<file path="src/rtl/fetch_stage_pkg.sv">
// Shared constants and IF/ID bundle type for the fetch stage.
// RESET_PC_DEF seeds the default reset vector.
package fetch_stage_pkg;

  localparam logic [31:0] RESET_PC_DEF = 32'h0000_0000;
  localparam logic [31:0] INSTR_NOP    = 32'h0000_0013;
  localparam logic [31:0] PC_STEP      = 32'd4;
  localparam int          BUF_DEPTH_DEF = 2;

  typedef struct packed {
    logic [31:0] pc;
    logic [31:0] instr;
  } if_id_t;

endpackage

</file>
<file path="src/rtl/fetch_stage_if.sv">
// Instruction-memory port and IF/ID handshake bundle.
// master = fetch side, slave = memory/decode side.
interface fetch_stage_if;

  logic        ImemReq;
  logic [31:0] ImemAddr;
  logic [31:0] ImemRdata;
  logic        Stall;
  logic        IfIdValid;
  logic [31:0] IfIdPc;
  logic [31:0] IfIdInstr;

  modport master (
    output ImemReq,
    output ImemAddr,
    input  ImemRdata,
    input  Stall,
    output IfIdValid,
    output IfIdPc,
    output IfIdInstr
  );

  modport slave (
    input  ImemReq,
    input  ImemAddr,
    output ImemRdata,
    output Stall,
    input  IfIdValid,
    input  IfIdPc,
    input  IfIdInstr
  );

endinterface

</file>
<file path="src/rtl/fetch_buffer.sv">
// Two-entry {pc, instr} queue between IMEM and decode.
// Flush beats push; entry 0 is always the head.
module fetch_buffer
  import fetch_stage_pkg::*;
(
  input  logic       clk,
  input  logic       rst_n,
  input  logic       push,
  input  logic       pop,
  input  logic       flush,
  input  if_id_t     din,
  output if_id_t     head,
  output logic [1:0] count
);

  if_id_t e0;
  if_id_t e1;

  always_ff @(posedge clk or negedge rst_n) begin
    if (!rst_n) begin
      count <= 2'd0;
      e0    <= '0;
      e1    <= '0;
    end else if (flush) begin
      count <= 2'd0;
    end else begin
      unique case (1'b1)
        push && pop: begin
          if (count == 2'd2) begin
            e0 <= e1;
            e1 <= din;
          end else begin
            e0 <= din;
          end
        end
        push && !pop: begin
          if (count == 2'd0) e0 <= din;
          else               e1 <= din;
          count <= count + 2'd1;
        end
        pop && !push: begin
          e0    <= e1;
          count <= count - 2'd1;
        end
        default: ;
      endcase
    end
  end

  assign head = e0;

endmodule

</file>
<file path="src/rtl/fetch_stage.sv">
// Instruction fetch: PC, IMEM credit logic, redirect and squash.
// IF/ID outputs come only from the queue registers.
module fetch_stage
  import fetch_stage_pkg::*;
#(
  parameter logic [31:0] RESET_PC  = RESET_PC_DEF,
  parameter int          BUF_DEPTH = BUF_DEPTH_DEF
) (
  input  logic          clk,
  input  logic          rst_n,
  fetch_stage_if.master bus,
  input  logic          BranchTaken,
  input  logic [31:0]   BranchPc,
  output logic          MisalignFault
);

  logic [31:0] pc;
  logic        in_flight;
  logic [31:0] in_flight_pc;
  logic        discard;
  logic        pop;
  logic        push;
  logic        req;
  logic        valid;
  logic [2:0]  occ;
  logic [1:0]  buf_count;
  if_id_t      buf_head;
  if_id_t      buf_din;

  assign valid = (buf_count != 2'd0);
  assign pop   = valid && !bus.Stall;
  assign push  = in_flight && !discard && !BranchTaken;

  // Occupancy once this cycle's pop and pending response settle.
  assign occ = {1'b0, buf_count} + {2'b0, in_flight} - {2'b0, pop};
  assign req = rst_n && !BranchTaken && (occ < 3'(BUF_DEPTH));

  assign buf_din = '{pc: in_flight_pc, instr: bus.ImemRdata};

  always_ff @(posedge clk or negedge rst_n) begin
    if (!rst_n) begin
      pc            <= RESET_PC;
      in_flight     <= 1'b0;
      in_flight_pc  <= '0;
      discard       <= 1'b0;
      MisalignFault <= 1'b0;
    end else if (BranchTaken) begin
      pc            <= {BranchPc[31:2], 2'b00};
      in_flight     <= 1'b0;
      discard       <= in_flight;
      MisalignFault <= |BranchPc[1:0];
    end else begin
      in_flight     <= req;
      discard       <= 1'b0;
      MisalignFault <= 1'b0;
      if (req) begin
        pc           <= pc + PC_STEP;
        in_flight_pc <= pc;
      end
    end
  end

  fetch_buffer u_buf (
    .clk   (clk),
    .rst_n (rst_n),
    .push  (push),
    .pop   (pop),
    .flush (BranchTaken),
    .din   (buf_din),
    .head  (buf_head),
    .count (buf_count)
  );

  assign bus.ImemReq   = req;
  assign bus.ImemAddr  = pc;
  assign bus.IfIdValid = valid;
  assign bus.IfIdPc    = valid ? buf_head.pc : 32'h0;
  assign bus.IfIdInstr = valid ? buf_head.instr : INSTR_NOP;

endmodule

</file>
<file path="src/flat_wrapper.sv">
// flat-port wrapper written by rule: the top's interface ports become plain ports
module fetch_stage_flat import fetch_stage_pkg::*;
#(
  parameter logic [31:0] RESET_PC  = RESET_PC_DEF,
  parameter int          BUF_DEPTH = BUF_DEPTH_DEF
)
  (clk, rst_n, BranchTaken, BranchPc, MisalignFault, bus_ImemReq, bus_ImemAddr, bus_ImemRdata, bus_Stall, bus_IfIdValid, bus_IfIdPc, bus_IfIdInstr);
  fetch_stage_if bus_i ();
  input  logic clk;
  input  logic rst_n;
  input  logic BranchTaken;
  input  logic [31:0] BranchPc;
  output logic MisalignFault;
  output wire logic [$bits(bus_i.ImemReq)-1:0] bus_ImemReq;
  output wire logic [$bits(bus_i.ImemAddr)-1:0] bus_ImemAddr;
  input wire logic [$bits(bus_i.ImemRdata)-1:0] bus_ImemRdata;
  input wire logic [$bits(bus_i.Stall)-1:0] bus_Stall;
  output wire logic [$bits(bus_i.IfIdValid)-1:0] bus_IfIdValid;
  output wire logic [$bits(bus_i.IfIdPc)-1:0] bus_IfIdPc;
  output wire logic [$bits(bus_i.IfIdInstr)-1:0] bus_IfIdInstr;
  assign bus_ImemReq = bus_i.ImemReq;
  assign bus_ImemAddr = bus_i.ImemAddr;
  assign bus_i.ImemRdata = bus_ImemRdata;
  assign bus_i.Stall = bus_Stall;
  assign bus_IfIdValid = bus_i.IfIdValid;
  assign bus_IfIdPc = bus_i.IfIdPc;
  assign bus_IfIdInstr = bus_i.IfIdInstr;
  fetch_stage #(.RESET_PC(RESET_PC), .BUF_DEPTH(BUF_DEPTH)) u_core (.clk(clk), .rst_n(rst_n), .bus(bus_i), .BranchTaken(BranchTaken), .BranchPc(BranchPc), .MisalignFault(MisalignFault));
endmodule
</file>
<file path="config.mk">
export PLATFORM = ihp-sg13g2
export DESIGN_NAME = fetch_stage_flat
export DESIGN_NICKNAME = d
export VERILOG_FILES = /design/src/rtl/fetch_stage_pkg.sv /design/src/rtl/fetch_stage_if.sv /design/src/rtl/fetch_buffer.sv /design/src/rtl/fetch_stage.sv /design/src/flat_wrapper.sv
export SDC_FILE = /design/constraint.sdc
export NUM_CORES = 1
export LEC_CHECK = 0
export ABC_AREA = 1
export BUFFER_PORTS_ARGS = -buffer_cell sg13g2_buf_2
export CAP_MARGIN = 15
export CORE_MARGIN = 24
export CORE_UTILIZATION = 45
export CTS_BUF_LIST = sg13g2_buf_4 sg13g2_buf_8
export CTS_CLUSTER_SIZE = 5
export DETAILED_ROUTE_END_ITERATION = 12
export HOLD_SLACK_MARGIN = 0.15
export PLACE_DENSITY = 0.75
export SLEW_MARGIN = 20
export SYNTH_ARGS = -nofsm -noshare
export SYNTH_HDL_FRONTEND = slang
export SYNTH_HIERARCHICAL = 1
export SYNTH_SLANG_ARGS = --single-unit
export TNS_END_PERCENT = 20
</file>
<file path="constraint.sdc">
create_clock -name clk -period 2 [get_ports clk]
set_input_delay 0.1 -clock clk [delete_from_list [all_inputs] [get_ports clk]]
set_output_delay 0.1 -clock clk [all_outputs]
set_load 0.05 [all_outputs]
</file>
== Yosys cells after proc, flatten, opt, wreduce, memory -nomap -nowiden ==
Cells that the tools add are included.
Widths: inputs -> output; s select.
Cells by class
  order comparisons: 1
  muxes and demuxes: 15
  bitwise gates (word level): 1
  reductions and logical operators: 23
  equality and inequality tests: 4
  add/sub/neg operators: 5
Operator list (count)
  $mux 64: 4
  $pmux 64 s3: 1
  $mux 32: 4
  $pmux 64 s2: 1
  $add 32x3->32 const B: 1
  $logic_and 1x1->1: 8
  $reduce_bool 2->1: 3
  $reduce_bool 3->1: 2
  $logic_not 1->1: 5
  $ne 2x1->1 const B: 2
  $pmux 2 s2: 1
  $reduce_and 4->1: 1
  $add 2x1->3: 1
  $lt 3x2->1 const B: 1
  $mux 1: 3
  $reduce_and 3->1: 1
  $sub 3x1->3: 1
  $add 2x1->2 const B: 1
  $eq 2x2->1 const B: 1
  $logic_not 2->1: 1
  $mux 2: 1
  $ne 2x2->1 const B: 1
  $reduce_and 2->1: 1
  $reduce_or 2->1: 1
  other kinds (2): 2
Storage, ports and cells
  flip-flop bits (word level): 197
  bits of input ports: 68
  word-level logic and storage cells: 59

== Depth between registers and ports, before layout ==
Gate-level depths: netlist (run 1).
  depth after elaboration: 7
  mapped depth: 14
  mapped depth without buffers: 14

== By module ==
The synthesis (run 1) kept the hierarchy.
By module, submodules not included
  fetch_buffer: area each 12557.5 um^2, cells an instance 780, sequential area each 6368.5 um^2, times used 1
  fetch_stage: area each 6012.1 um^2, cells an instance 387, sequential area each 3086.3 um^2, times used 1

== Worst setup path before layout (run 1) ==
Ideal clock, no wire load.
  kind: register -> register
  start: reg u_core.pc[3] (netlist: u_core/bus.ImemAddr[3])
  end: reg u_core.pc[31] (netlist: u_core/bus.ImemAddr[31])
  period minus slack after synthesis: 2344 ps
  path slack: -344 ps
  arrival: 2218 ps
  library setup time: 126 ps
  path buffers: 0
  stages on the path, launching flop included: 14
  data required time: 1874 ps
  cell sequence: dfrbpq_1 -> nand3_1 -> nor3_2 -> nand4_1 -> nor3_2 -> nand4_1 -> nor3_2 -> nand4_1 -> nor3_2 -> nand4_1 -> nor3_2 -> nand3_1 -> nand2_1 -> nand3_1
Between the ends
  cells in the longest elaborated chain, start to end: 3
RTL lines
  start, declared: line fetch_stage.sv:17  | logic [31:0] pc;
  start signal, assigned: line fetch_stage.sv:48  | pc <= {BranchPc[31:2], 2'b00};
  start signal, assigned: line fetch_stage.sv:57  | pc <= pc + PC_STEP;
  $add 32x3->32: line fetch_stage.sv:57
  $mux 32: line fetch_stage.sv:56  | if (req) begin
  $mux 32: line fetch_stage.sv:47  | end else if (BranchTaken) begin
No other way between the ends. The select of a mux whose other input is x is not followed.
A chain may end at the register's enable or synchronous reset.

== Final worst setup path (run 1) ==
  start: reg u_core.pc[4] (netlist: u_core/bus.ImemAddr[4])
  end: reg u_core.pc[27] (netlist: u_core/bus.ImemAddr[27])
Same word-level chain as after synthesis.

==> results of run 1 <==
cells in the mapped netlist (all sizes together):
| library cell | number |
|---|---|
| nand2 | 305 |
| dfrbpq | 193 |
| inv | 161 |
| nand3 | 150 |
| o21ai | 85 |
| buf | 75 |
| nor2b | 64 |
| nor2 | 29 |
| a21oi | 24 |
| a22oi | 23 |
| nor3 | 13 |
| xnor2 | 12 |
| mux2 | 10 |
| nand4 | 10 |
| nand2b | 7 |
| nand3b | 3 |
| a21o | 1 |
| tielo | 1 |
| xor2 | 1 |
area by class of cell:
| class | instances | area share |
|---|---|---|
| repair buffers | 421 | 0.182 |
| tie cells | 4 | 0.00131 |
| clock buffers | 49 | 0.0521 |
| flip-flops and latches | 193 | 0.427 |
| clock inverters | 1 | 0.000245 |
| multi-input cells | 737 | 0.298 |
| inverters | 161 | 0.0402 |
kinds of logic after synthesis:
logic type	synth area share
simple gates	0.266
compound gates	0.0674
buf+inv	0.137
flops	0.509
other cells	0.000391
xor+xnor	0.0102
mux	0.00987
tightest hold or removal path, cell delays in order:
cell     delay, ns
buf_2         0.06
nor2_1        0.07
nand2_2       0.07
nand2_1       0.06
nand2_1       0.04
o21ai_1       0.06
layer usage:
| layer | GRT usage | share of wire | up-vias |
|---|---|---|---|
| Metal1 | - | - | 4641 |
| Metal2 | 0.188 | 0.53 | 3859 |
| Metal3 | 0.124 | 0.45 | 127 |
| Metal4 | 0 | 0.016 | 0 |
| Metal5 | 0 | 0 | - |
timing repair:
item | in CTS | in global routing
resized for setup | 6 | 5
setup buffers | 18 | 6
hold endpoints to repair | 97 | 0
pin swaps | 3 | 10
setup endpoints to repair | 7 | 15
hold buffers | 65 | 0
path summary, 6_finish.rpt:
path	slack (ns)	from	cells after the start	endpoint
min in group asynchronous	0.23	rst_n	2	u_core/in_flight_pc[27]
max in group asynchronous	0.83	rst_n	6	u_core/in_flight_pc[3]
worst min-delay path	0.20	bus_Stall	6	u_core/u_buf/count[1]
worst min register to register	0.29	u_core/u_buf/e1[5]	2	u_core/u_buf/e1[5]
worst max register to register	-0.14	u_core/bus.ImemAddr[4]	15	u_core/bus.ImemAddr[27]
worst max-delay path	-0.14	u_core/bus.ImemAddr[4]	15	u_core/bus.ImemAddr[27]
per-stage QoR:
stage / total power [mW] / TNS, ns / hold slack, ns
after CTS: 15.3 / -0.225 / 0.164
final: 15.2 / -0.608 / 0.196
after global routing: 16.0 / -2.52 / 0.189
after global placement: 12.2 / -0.0702 / 0.276
after floorplan: 11.5 / -1.23 / 0.197
after detailed placement: 12.3 / -0.400 / 0.281
power by group through the flow:
stage | clock network (mW) | registers, mW | logic [mW]
final | 2.86 | 7.87 | 4.49
after global routing | 3.08 | 8.00 | 4.96
after CTS | 2.91 | 7.88 | 4.51
after detailed placement | 0 | 7.91 | 4.40
after global placement | 0 | 7.88 | 4.31
after floorplan | 0 | 7.93 | 3.55
flip-flops by register name (all words and copies together) (netlist names):
| name | count |
|---|---|
| u_core/MisalignFault | 1 |
| u_core/u_buf/head | 64 |
| u_core/in_flight_pc | 30 |
| u_core/in_flight | 1 |
| u_core/u_buf/count | 2 |
| u_core/discard | 1 |
| u_core/u_buf/e1 | 64 |
| u_core/bus.ImemAddr | 30 |
==> results_dict.tcl, run 1 <==
set metrics [dict create \
    switching_share 0.292 \
    num_vias 8627 \
    drv_fanout 1 \
    powerDensity_nw_per_um2 686 \
    synth_cell_types 29 \
    htreeDepth 5 \
    cp_slowest_cell "dfrbpq_2" \
    clk_path_buf_depth 3 \
    nNetsFinal 1635 \
    slowest_delay_ns 0.19 \
    dp.cells 1429 \
    final_common_cell "nand2_1" \
    antenna_found_initial 0 \
    cp_top_family "simple AND/OR/NAND/NOR gates" \
    drtPass1Iterations 4 \
    hold_path_class "in2reg" \
    die_y_um 251 \
    clkPwrFrac 0.188 \
    start_util 0.457 \
    grt_pass1_wl_mm 57.2 \
    combPwrFrac 0.295 \
    core_um2 40700 \
    io_pins 167 \
    routabilityCongestion 0.530 \
    register_area_um2 9460 \
    worst_slew_pin_slew_ns 0.345 \
    crit_buf_inv 3 \
    synth.top_cell.area_share 0.509 \
    yosysTopAreaCell "dfrbpq_1" \
    start_kind "flop" \
    finalCritPeriodShare 1.07 \
    first_global_vias 8930 \
    rsz0062_at_grt "yes" \
    drc_errors 0 \
    worstSetupEndpointType "flop" \
    dr_wl_metal4_um 584 \
    n_fill_cell 2190 \
    cell_internal_pwr_mw 10.8 \
    final_core_util 0.545 \
    vdd_drop_max_v 0.0107 \
    ys_ff_latch 193 \
    routed_wl_mm 35.9 \
    drtIter0Drc 402 \
    tap_cells 0 \
    syn-cell-area_um2 18600 \
    pre_cts_ws_ns -0.103 \
    multi_input_area_um2 6600 \
    port_buffers 164 \
    clock_skew_ns 0.00611 \
    cp_data_required_time_ns 2.19 \
    ys_top_cells_by_area "dfrbpq_1, nand2_1, nand3_1" \
    ant_nets 0 \
    report.final.slew_viol_count 0 \
    violations "fanout limit, setup timing" \
    cp_common_cell "nor3_2" \
    wl_per_cell_um 23.0 \
    grt.total_usage 0.0763 \
    cp.arrival_ns 2.33 \
    seqPwrFrac 0.517 \
    die_area_um2 63100 \
    antennaDiodeCount 0 \
    wl_metal3_mm 16.3 \
    cts-root-buf "buf_8" \
    p_leak_nw 1310 \
    setup_viol 9 \
    vias_per_cell 5.51 \
    dp_hpwl_mm 27.5 \
    fin_crit_ns 2.14 \
    crit_chain "buf_8 -> nand3_1 -> nor3_2 -> nand4_1 -> buf_1 -> nor3_2 -> nand4_1 -> nor3_2 -> nand4_1 -> nor3_2 -> nand4_1 -> nor3_2 -> buf_1 -> xnor2_1 -> o21ai_1" \
    setup_ws_ns -0.141 \
    worst_slew_margin_rel 0.862 \
    hold_viol 0 \
    die_w_um 251 \
    crit_fanout 4 \
    numCtsBuffers 49 \
    clk_pin_slew_ns 0.03 \
    drive_above_1_share 0.196 \
    clk_latency_ns 0.31 \
    synth.avg_cell_area_um2 15.9 \
    drv_cap 0 \
    ys_warn_count 5 \
    ys_seq_area_frac 0.509 \
    synth_cells 1167 \
    placementRows 53 \
    fin_area_um2 22200 \
    worstSetupPathType "reg2reg" \
    status "finished with violations" \
    place_area_um2 19700 \
    grt_overflow 0 \
    cts_tree "done" \
    cts.sinks 193 \
    grt_max_degree 17 \
    area_growth_pct 19.4 \
    wl_metal2_mm 19.1 \
    final_cell_mix "nand2_1, dfrbpq_1, buf_1, buf_2, inv_1" \
    p_sw_mw 4.45 \
    fmax_ghz 0.467 \
    layoutNonFillerInstCount 1566 \
]
(Power assumes the default switching activity.)
==> run 2, diff against run 1 <==
CTS_BUF_LIST = default   (was sg13g2_buf_4 sg13g2_buf_8)
RECOVER_POWER = 100   (was default)
==> run 2 against run 1 <==
Effect of this change:
- the flow still finishes with violations (fanout limit, setup timing)
- routed wire length up 0.24%
- sequential power about the same
- first-iteration DRC count is 1.0% lower
- clock-buffer cell count unchanged
- final cell count grew 0.13%
- non-clock buffer count rose by 2
- fmax increased by 0.41%
- critical path depth did not move
- sequential share of layout area is 0.68 points lower
- largest cell class unchanged
==> results_dict.tcl, run 2 (synthesis gave the netlist of run 1 again) <==
set metrics [dict create \
    status "finished with violations" \
    violations "fanout limit, setup timing" \
    die_y_um 251 \
    antenna_found_initial 0 \
    drv_fanout 1 \
    routabilityCongestion 0.530 \
    ant_nets 0 \
    cts_tree "done" \
    power.total_mw 15.9 \
    regToRegSetupSlack_ns -0.13 \
    worst_slew_margin_rel 0.871 \
    clk_pin_slew_ns 0.03 \
    cp-endpoint "u_core/bus.ImemAddr[27]" \
    crit_buf_inv 3 \
    start_util 0.457 \
    numCtsBuffers 49 \
    grt_overflow 0 \
    worstReg2RegEnd "u_core/bus.ImemAddr[27]" \
    die_w_um 251 \
    drive_above_1_share 0.186 \
    drv_cap 0 \
    placementRows 53 \
    slowest_delay_ns 0.19 \
    clk_latency_ns 0.37 \
    r2r.worst_path.cells 15 \
    routed_wl_mm 36.0 \
    critPathLaunch "u_core/bus.ImemAddr[4]" \
    crit_chain "buf_8 -> nand3_1 -> nor3_2 -> nand4_1 -> buf_2 -> nor3_2 -> nand4_1 -> nor3_2 -> nand4_1 -> nor3_2 -> nand4_1 -> nor3_2 -> buf_1 -> xnor2_1 -> o21ai_1" \
    cp_common_cell "nor3_2" \
    area_growth_pct 21.4 \
    drc_errors 0 \
    tns_ns -0.349 \
    fin_crit_ns 2.13 \
    finalCritPeriodShare 1.07 \
    powerDensity_nw_per_um2 705 \
    antennaDiodeCount 0 \
    core_um2 40700 \
    grt.total_usage 0.0764 \
    rsz0062_at_grt "yes" \
    port_buffers 164 \
    start_kind "flop" \
    final_common_cell "nand2_1" \
    io_pins 167 \
    clock_skew_ns 0.00443 \
    hold_viol 0 \
    cp_top_family "simple AND/OR/NAND/NOR gates" \
    hold_path_class "in2async" \
    die_area_um2 63100 \
    crit_fanout 4 \
    vias_per_cell 5.56 \
    p_leak_nw 1300 \
    cp_data_required_time_ns 2.24 \
    num_vias 8717 \
    tap_cells 0 \
    worstSetupEndpointType "flop" \
    grt_max_degree 17 \
    final_cell_mix "nand2_1, buf_1, dfrbpq_1, inv_1, buf_2" \
    worst_slew_pin_slew_ns 0.324 \
    report.final.slew_viol_count 0 \
    first_global_vias 8927 \
    cts-root-buf "buf_8" \
    wl_per_cell_um 23.0 \
    cp.depth 15 \
    drtPass1Iterations 5 \
    setup_ws_ns -0.132 \
    vdd_drop_max_v 0.0106 \
    cts.sinks 193 \
    cp_slowest_cell "dfrbpq_2" \
    grt_pass1_wl_mm 57.3 \
    dp_hpwl_mm 27.5 \
    nNetsFinal 1637 \
    cp.arrival_ns 2.38 \
    worstSetupPathType "reg2reg" \
    htreeDepth 5 \
    timing.rr.start "u_core/bus.ImemAddr[4]" \
    drtIter0Drc 398 \
    clk_path_buf_depth 3 \
    setup_viol 4 \
    fmax_ghz 0.469 \
]
==> run 2: through the flow <==
step	worst slack, ns	hold slack (ns)	area, um^2	instances	util
2_1_floorplan	-0.225	0.197	18600	1170	-
3_3_place_gp	-0.0387	0.276	19700	1429	0.485
3_5_place_dp	-0.103	0.281	19700	1429	0.485
4_1_cts	-0.0626	0.163	22500	1564	0.553
5_1_grt	-0.305	0.273	22500	1568	0.554
6_report	-0.132	0.282	22500	1568	0.554
==> run 2: power by group <==
group          switching (mW)  internal [mW]
clock                    1.16           2.37
sequential              0.538           7.33
combinational            2.85           1.63
total                    4.55           11.3
==> run 2: timing repair <==
item	CTS	global route
hold buffers	67	0
endpoints found under the setup margin	7	23
setup buffers	18	6
pin swaps	3	10
endpoints found under the hold margin	98	0
resized for setup	6	7
==> run 2: worst min-delay path by stage <==
stage / from / endpoint / slack (ns) / cells past startpoint
floorplan: rst_n / u_core/MisalignFault / 0.20 / 0
global placement: BranchPc[1] / u_core/MisalignFault / 0.28 / 3
detailed placement: u_core/u_buf/e1[10] / u_core/u_buf/e1[10] / 0.28 / 2
CTS: rst_n / u_core/u_buf/head[54] / 0.16 / 2
global route: BranchPc[13] / u_core/bus.ImemAddr[13] / 0.27 / 4
finish: rst_n / u_core/u_buf/head[54] / 0.28 / 2
==> run 2: routing by layer <==
layer,vias to the layer above,part of all wire,routed length (um),global-route usage
Metal3,166,0.45,16300,0.124
Metal2,3899,0.52,18800,0.188
Metal5,-,0.00072,26,0
Metal1,4647,-,-,-
Metal4,5,0.025,891,0
==> run 2: final cells by class <==
class	instances	area (um^2)
flip-flops and latches	193	9460
tie cells	4	29.0
fillers	2173	18100
repair buffers	423	4040
clock buffers	49	1500
inverters	161	891
clock inverters	1	5.44
multi-input cells	737	6610
==> run 3, diff against run 2 <==
ABC_AREA = default   (was 1)
CORE_UTILIZATION = 51   (was 45)
PLACE_DENSITY = 0.84   (was 0.75)
==> run 3 against run 2 <==
Effect of this change:
- the flow finishes with violations (fanout limit)
- highest routed layer is now Metal4
- sequential share of layout area is 3.4 points higher
- synthesized cell count fell by 39%
- combinational power decreased by 8.5%
- fmax increased by 14%
- setup slack improved by 0.26 ns
- first-iteration DRC count fell by 14%
- sequential power fell by 2%
- clock power hardly changed
- flip-flop and latch count unchanged
- largest cell class unchanged
- largest power group unchanged
==> results_dict.tcl, run 3 <==
set metrics [dict create \
    ys_top_cells_by_area "dfrbpq_1, mux2_1, and2_1" \
    clk_path_buf_depth 3 \
    wl_per_cell_um 30.8 \
    final_core_util 0.645 \
    port_buffers 164 \
    drv_fanout 1 \
    use_metal2 0.203 \
    ys.flop_type "dfrbpq_1" \
    area_growth_pct 23.0 \
    htreeDepth 5 \
    synth.most_common_cell "mux2_1" \
    final_common_cell "mux2_1" \
    grt_max_degree 17 \
    drc_errors 0 \
    die_w_um 230 \
    powerDensity_nw_per_um2 735 \
    cts.sinks 193 \
    worst_slew_pin_slew_ns 0.452 \
    vias_per_cell 5.94 \
    tns_ns 0 \
    clk_latency_ns 0.37 \
    final_cell_mix "mux2_1, dfrbpq_1, buf_1, buf_2" \
    whs_ns 0.276 \
    clk_pin_slew_ns 0.03 \
    synth_cell_types 35 \
    rsz0062_at_grt "no" \
    ys_ff_latch 193 \
    yosysTopAreaCell "dfrbpq_1" \
    timing.rr.start "u_core/u_buf/count[1]" \
    core_um2 32300 \
    die_y_um 230 \
    numCtsBuffers 49 \
    top_usage_layer "Metal2" \
    grt.total_usage 0.0827 \
    tap_cells 0 \
    hold_path_class "in2reg" \
    ys_warn_count 5 \
    fin_crit_ns 1.87 \
    num_vias 6300 \
    drtPass1Iterations 4 \
    finalCritPeriodShare 0.936 \
    first_global_vias 6951 \
    worstSetupPathType "reg2reg" \
    p_leak_nw 894 \
    grt_overflow 0 \
    cp_data_required_time_ns 2.25 \
    netlist_top_cells_count "mux2_1, dfrbpq_1, and2_1, nand2_1, o21ai_1" \
    setup_viol 0 \
    worstSetupEndpointType "flop" \
    fmax_ghz 0.534 \
    power.total_mw 15.3 \
    grt_pass1_wl_mm 50.1 \
    start_util 0.525 \
    clock_skew_ns 0.00619 \
    dp_hpwl_mm 23.9 \
    drv_cap 0 \
    crit_fanout 8 \
    drtIter0Drc 344 \
    drive_above_1_share 0.136 \
    synth.top_cell.area_share 0.558 \
    syn-cell-area_um2 17000 \
    ant_nets 0 \
    routabilityCongestion 0.550 \
    report.final.slew_viol_count 0 \
    io_pins 167 \
    fin_area_um2 20900 \
    placementRows 47 \
    cts-root-buf "buf_8" \
    die_area_um2 53100 \
    nNetsFinal 1129 \
    worst_slew_margin_rel 0.820 \
    status "finished with violations" \
    place_area_um2 18300 \
    antennaDiodeCount 0 \
    vdd_drop_max_v 0.00758 \
    use_metal3 0.135 \
    synth_cells 712 \
    routed_wl_mm 32.7 \
    start_kind "flop" \
    hold_viol 0 \
    cp.arrival_ns 2.12 \
    grt_use_metal4 0.00100 \
    ys_seq_area_frac 0.558 \
    synth.avg_cell_area_um2 23.8 \
    antenna_found_initial 0 \
    worstHoldStart "BranchPc[12]" \
    violations "fanout limit" \
    critPathLaunch "u_core/u_buf/count[1]" \
    cts_tree "done" \
]
run 3: cell count changes in the layout (fill, tap and decap cells not counted), moves of 58 or more:
cell,before,now
and2_1,0,74
buf_2,158,82
inv_1,158,7
mux2_1,9,226
nand2_1,247,28
nand2_2,58,0
nand3_1,150,15
nor2b_1,64,3
o21ai_1,85,27
run 3: what timing repair did:
item | CTS | global route
gates resized for setup | 1 | 6
pin swaps | 0 | 2
hold endpoints to repair | 101 | 0
endpoints found under the setup margin | 8 | 10
setup buffers | 0 | 1
hold buffers | 74 | 0
run 3: power breakdown:
part           internal [mW]  switching, mW
clock network           2.37           1.15
registers               7.14          0.562
logic                   2.00           2.10
run 3: area by class of cell:
| class | count | area [um^2] |
|---|---|---|
| clock buffer | 49 | 1500 |
| clock inverter | 1 | 5.44 |
| sequential | 193 | 9450 |
| timing repair buffer | 345 | 3350 |
| fill | 1473 | 11500 |
| inverter | 7 | 50.8 |
| tie | 6 | 43.5 |
| multi-input combinational | 459 | 6440 |
run 3: worst paths after layout:
check | to | slack (ns) | depth (start not counted)
setup / recovery | u_core/bus.ImemAddr[17] | 0.13 | 7
hold / removal | u_core/bus.ImemAddr[12] | 0.28 | 4
setup reg to reg | u_core/bus.ImemAddr[17] | 0.13 | 7
hold reg to reg | u_core/discard | 0.29 | 1
max in group asynchronous | u_core/u_buf/head[39] | 0.60 | 6
min in group asynchronous | u_core/u_buf/e1[55] | 0.45 | 2
run 3: critical path, cell delays in order (launching register included):
cell and delay (ns):
dfrbpq_1 0.24, a21o_1 0.14, a221oi_1 0.39, buf_1 0.23, nand3_1 0.11, xor2_1 0.13
o21ai_1 0.12, dlygate4sd3_1 0.40
run 3: layer usage:
metal	wire (um)	vias to the layer above
Metal1	-	3330
Metal2	17200	2862
Metal3	14800	108
Metal4	588	0
Metal5	0	-
run 3: cell families after synthesis:
| family | after synthesis | share of synthesized area |
|---|---|---|
| simple gates | 167 | 0.0927 |
| flops | 193 | 0.558 |
| compound gates | 35 | 0.0200 |
| buf+inv | 59 | 0.0606 |
| other cells | 1 | 0.000428 |
| mux | 227 | 0.243 |
| xor+xnor | 30 | 0.0257 |
run 3: per-stage QoR:
stage	setup WS, ns	instances
6_report	0.128	1060
5_1_grt	0.00779	1060
4_1_cts	0.0127	1059
3_5_place_dp	0.318	935
3_3_place_gp	0.349	935
2_1_floorplan	0.334	717
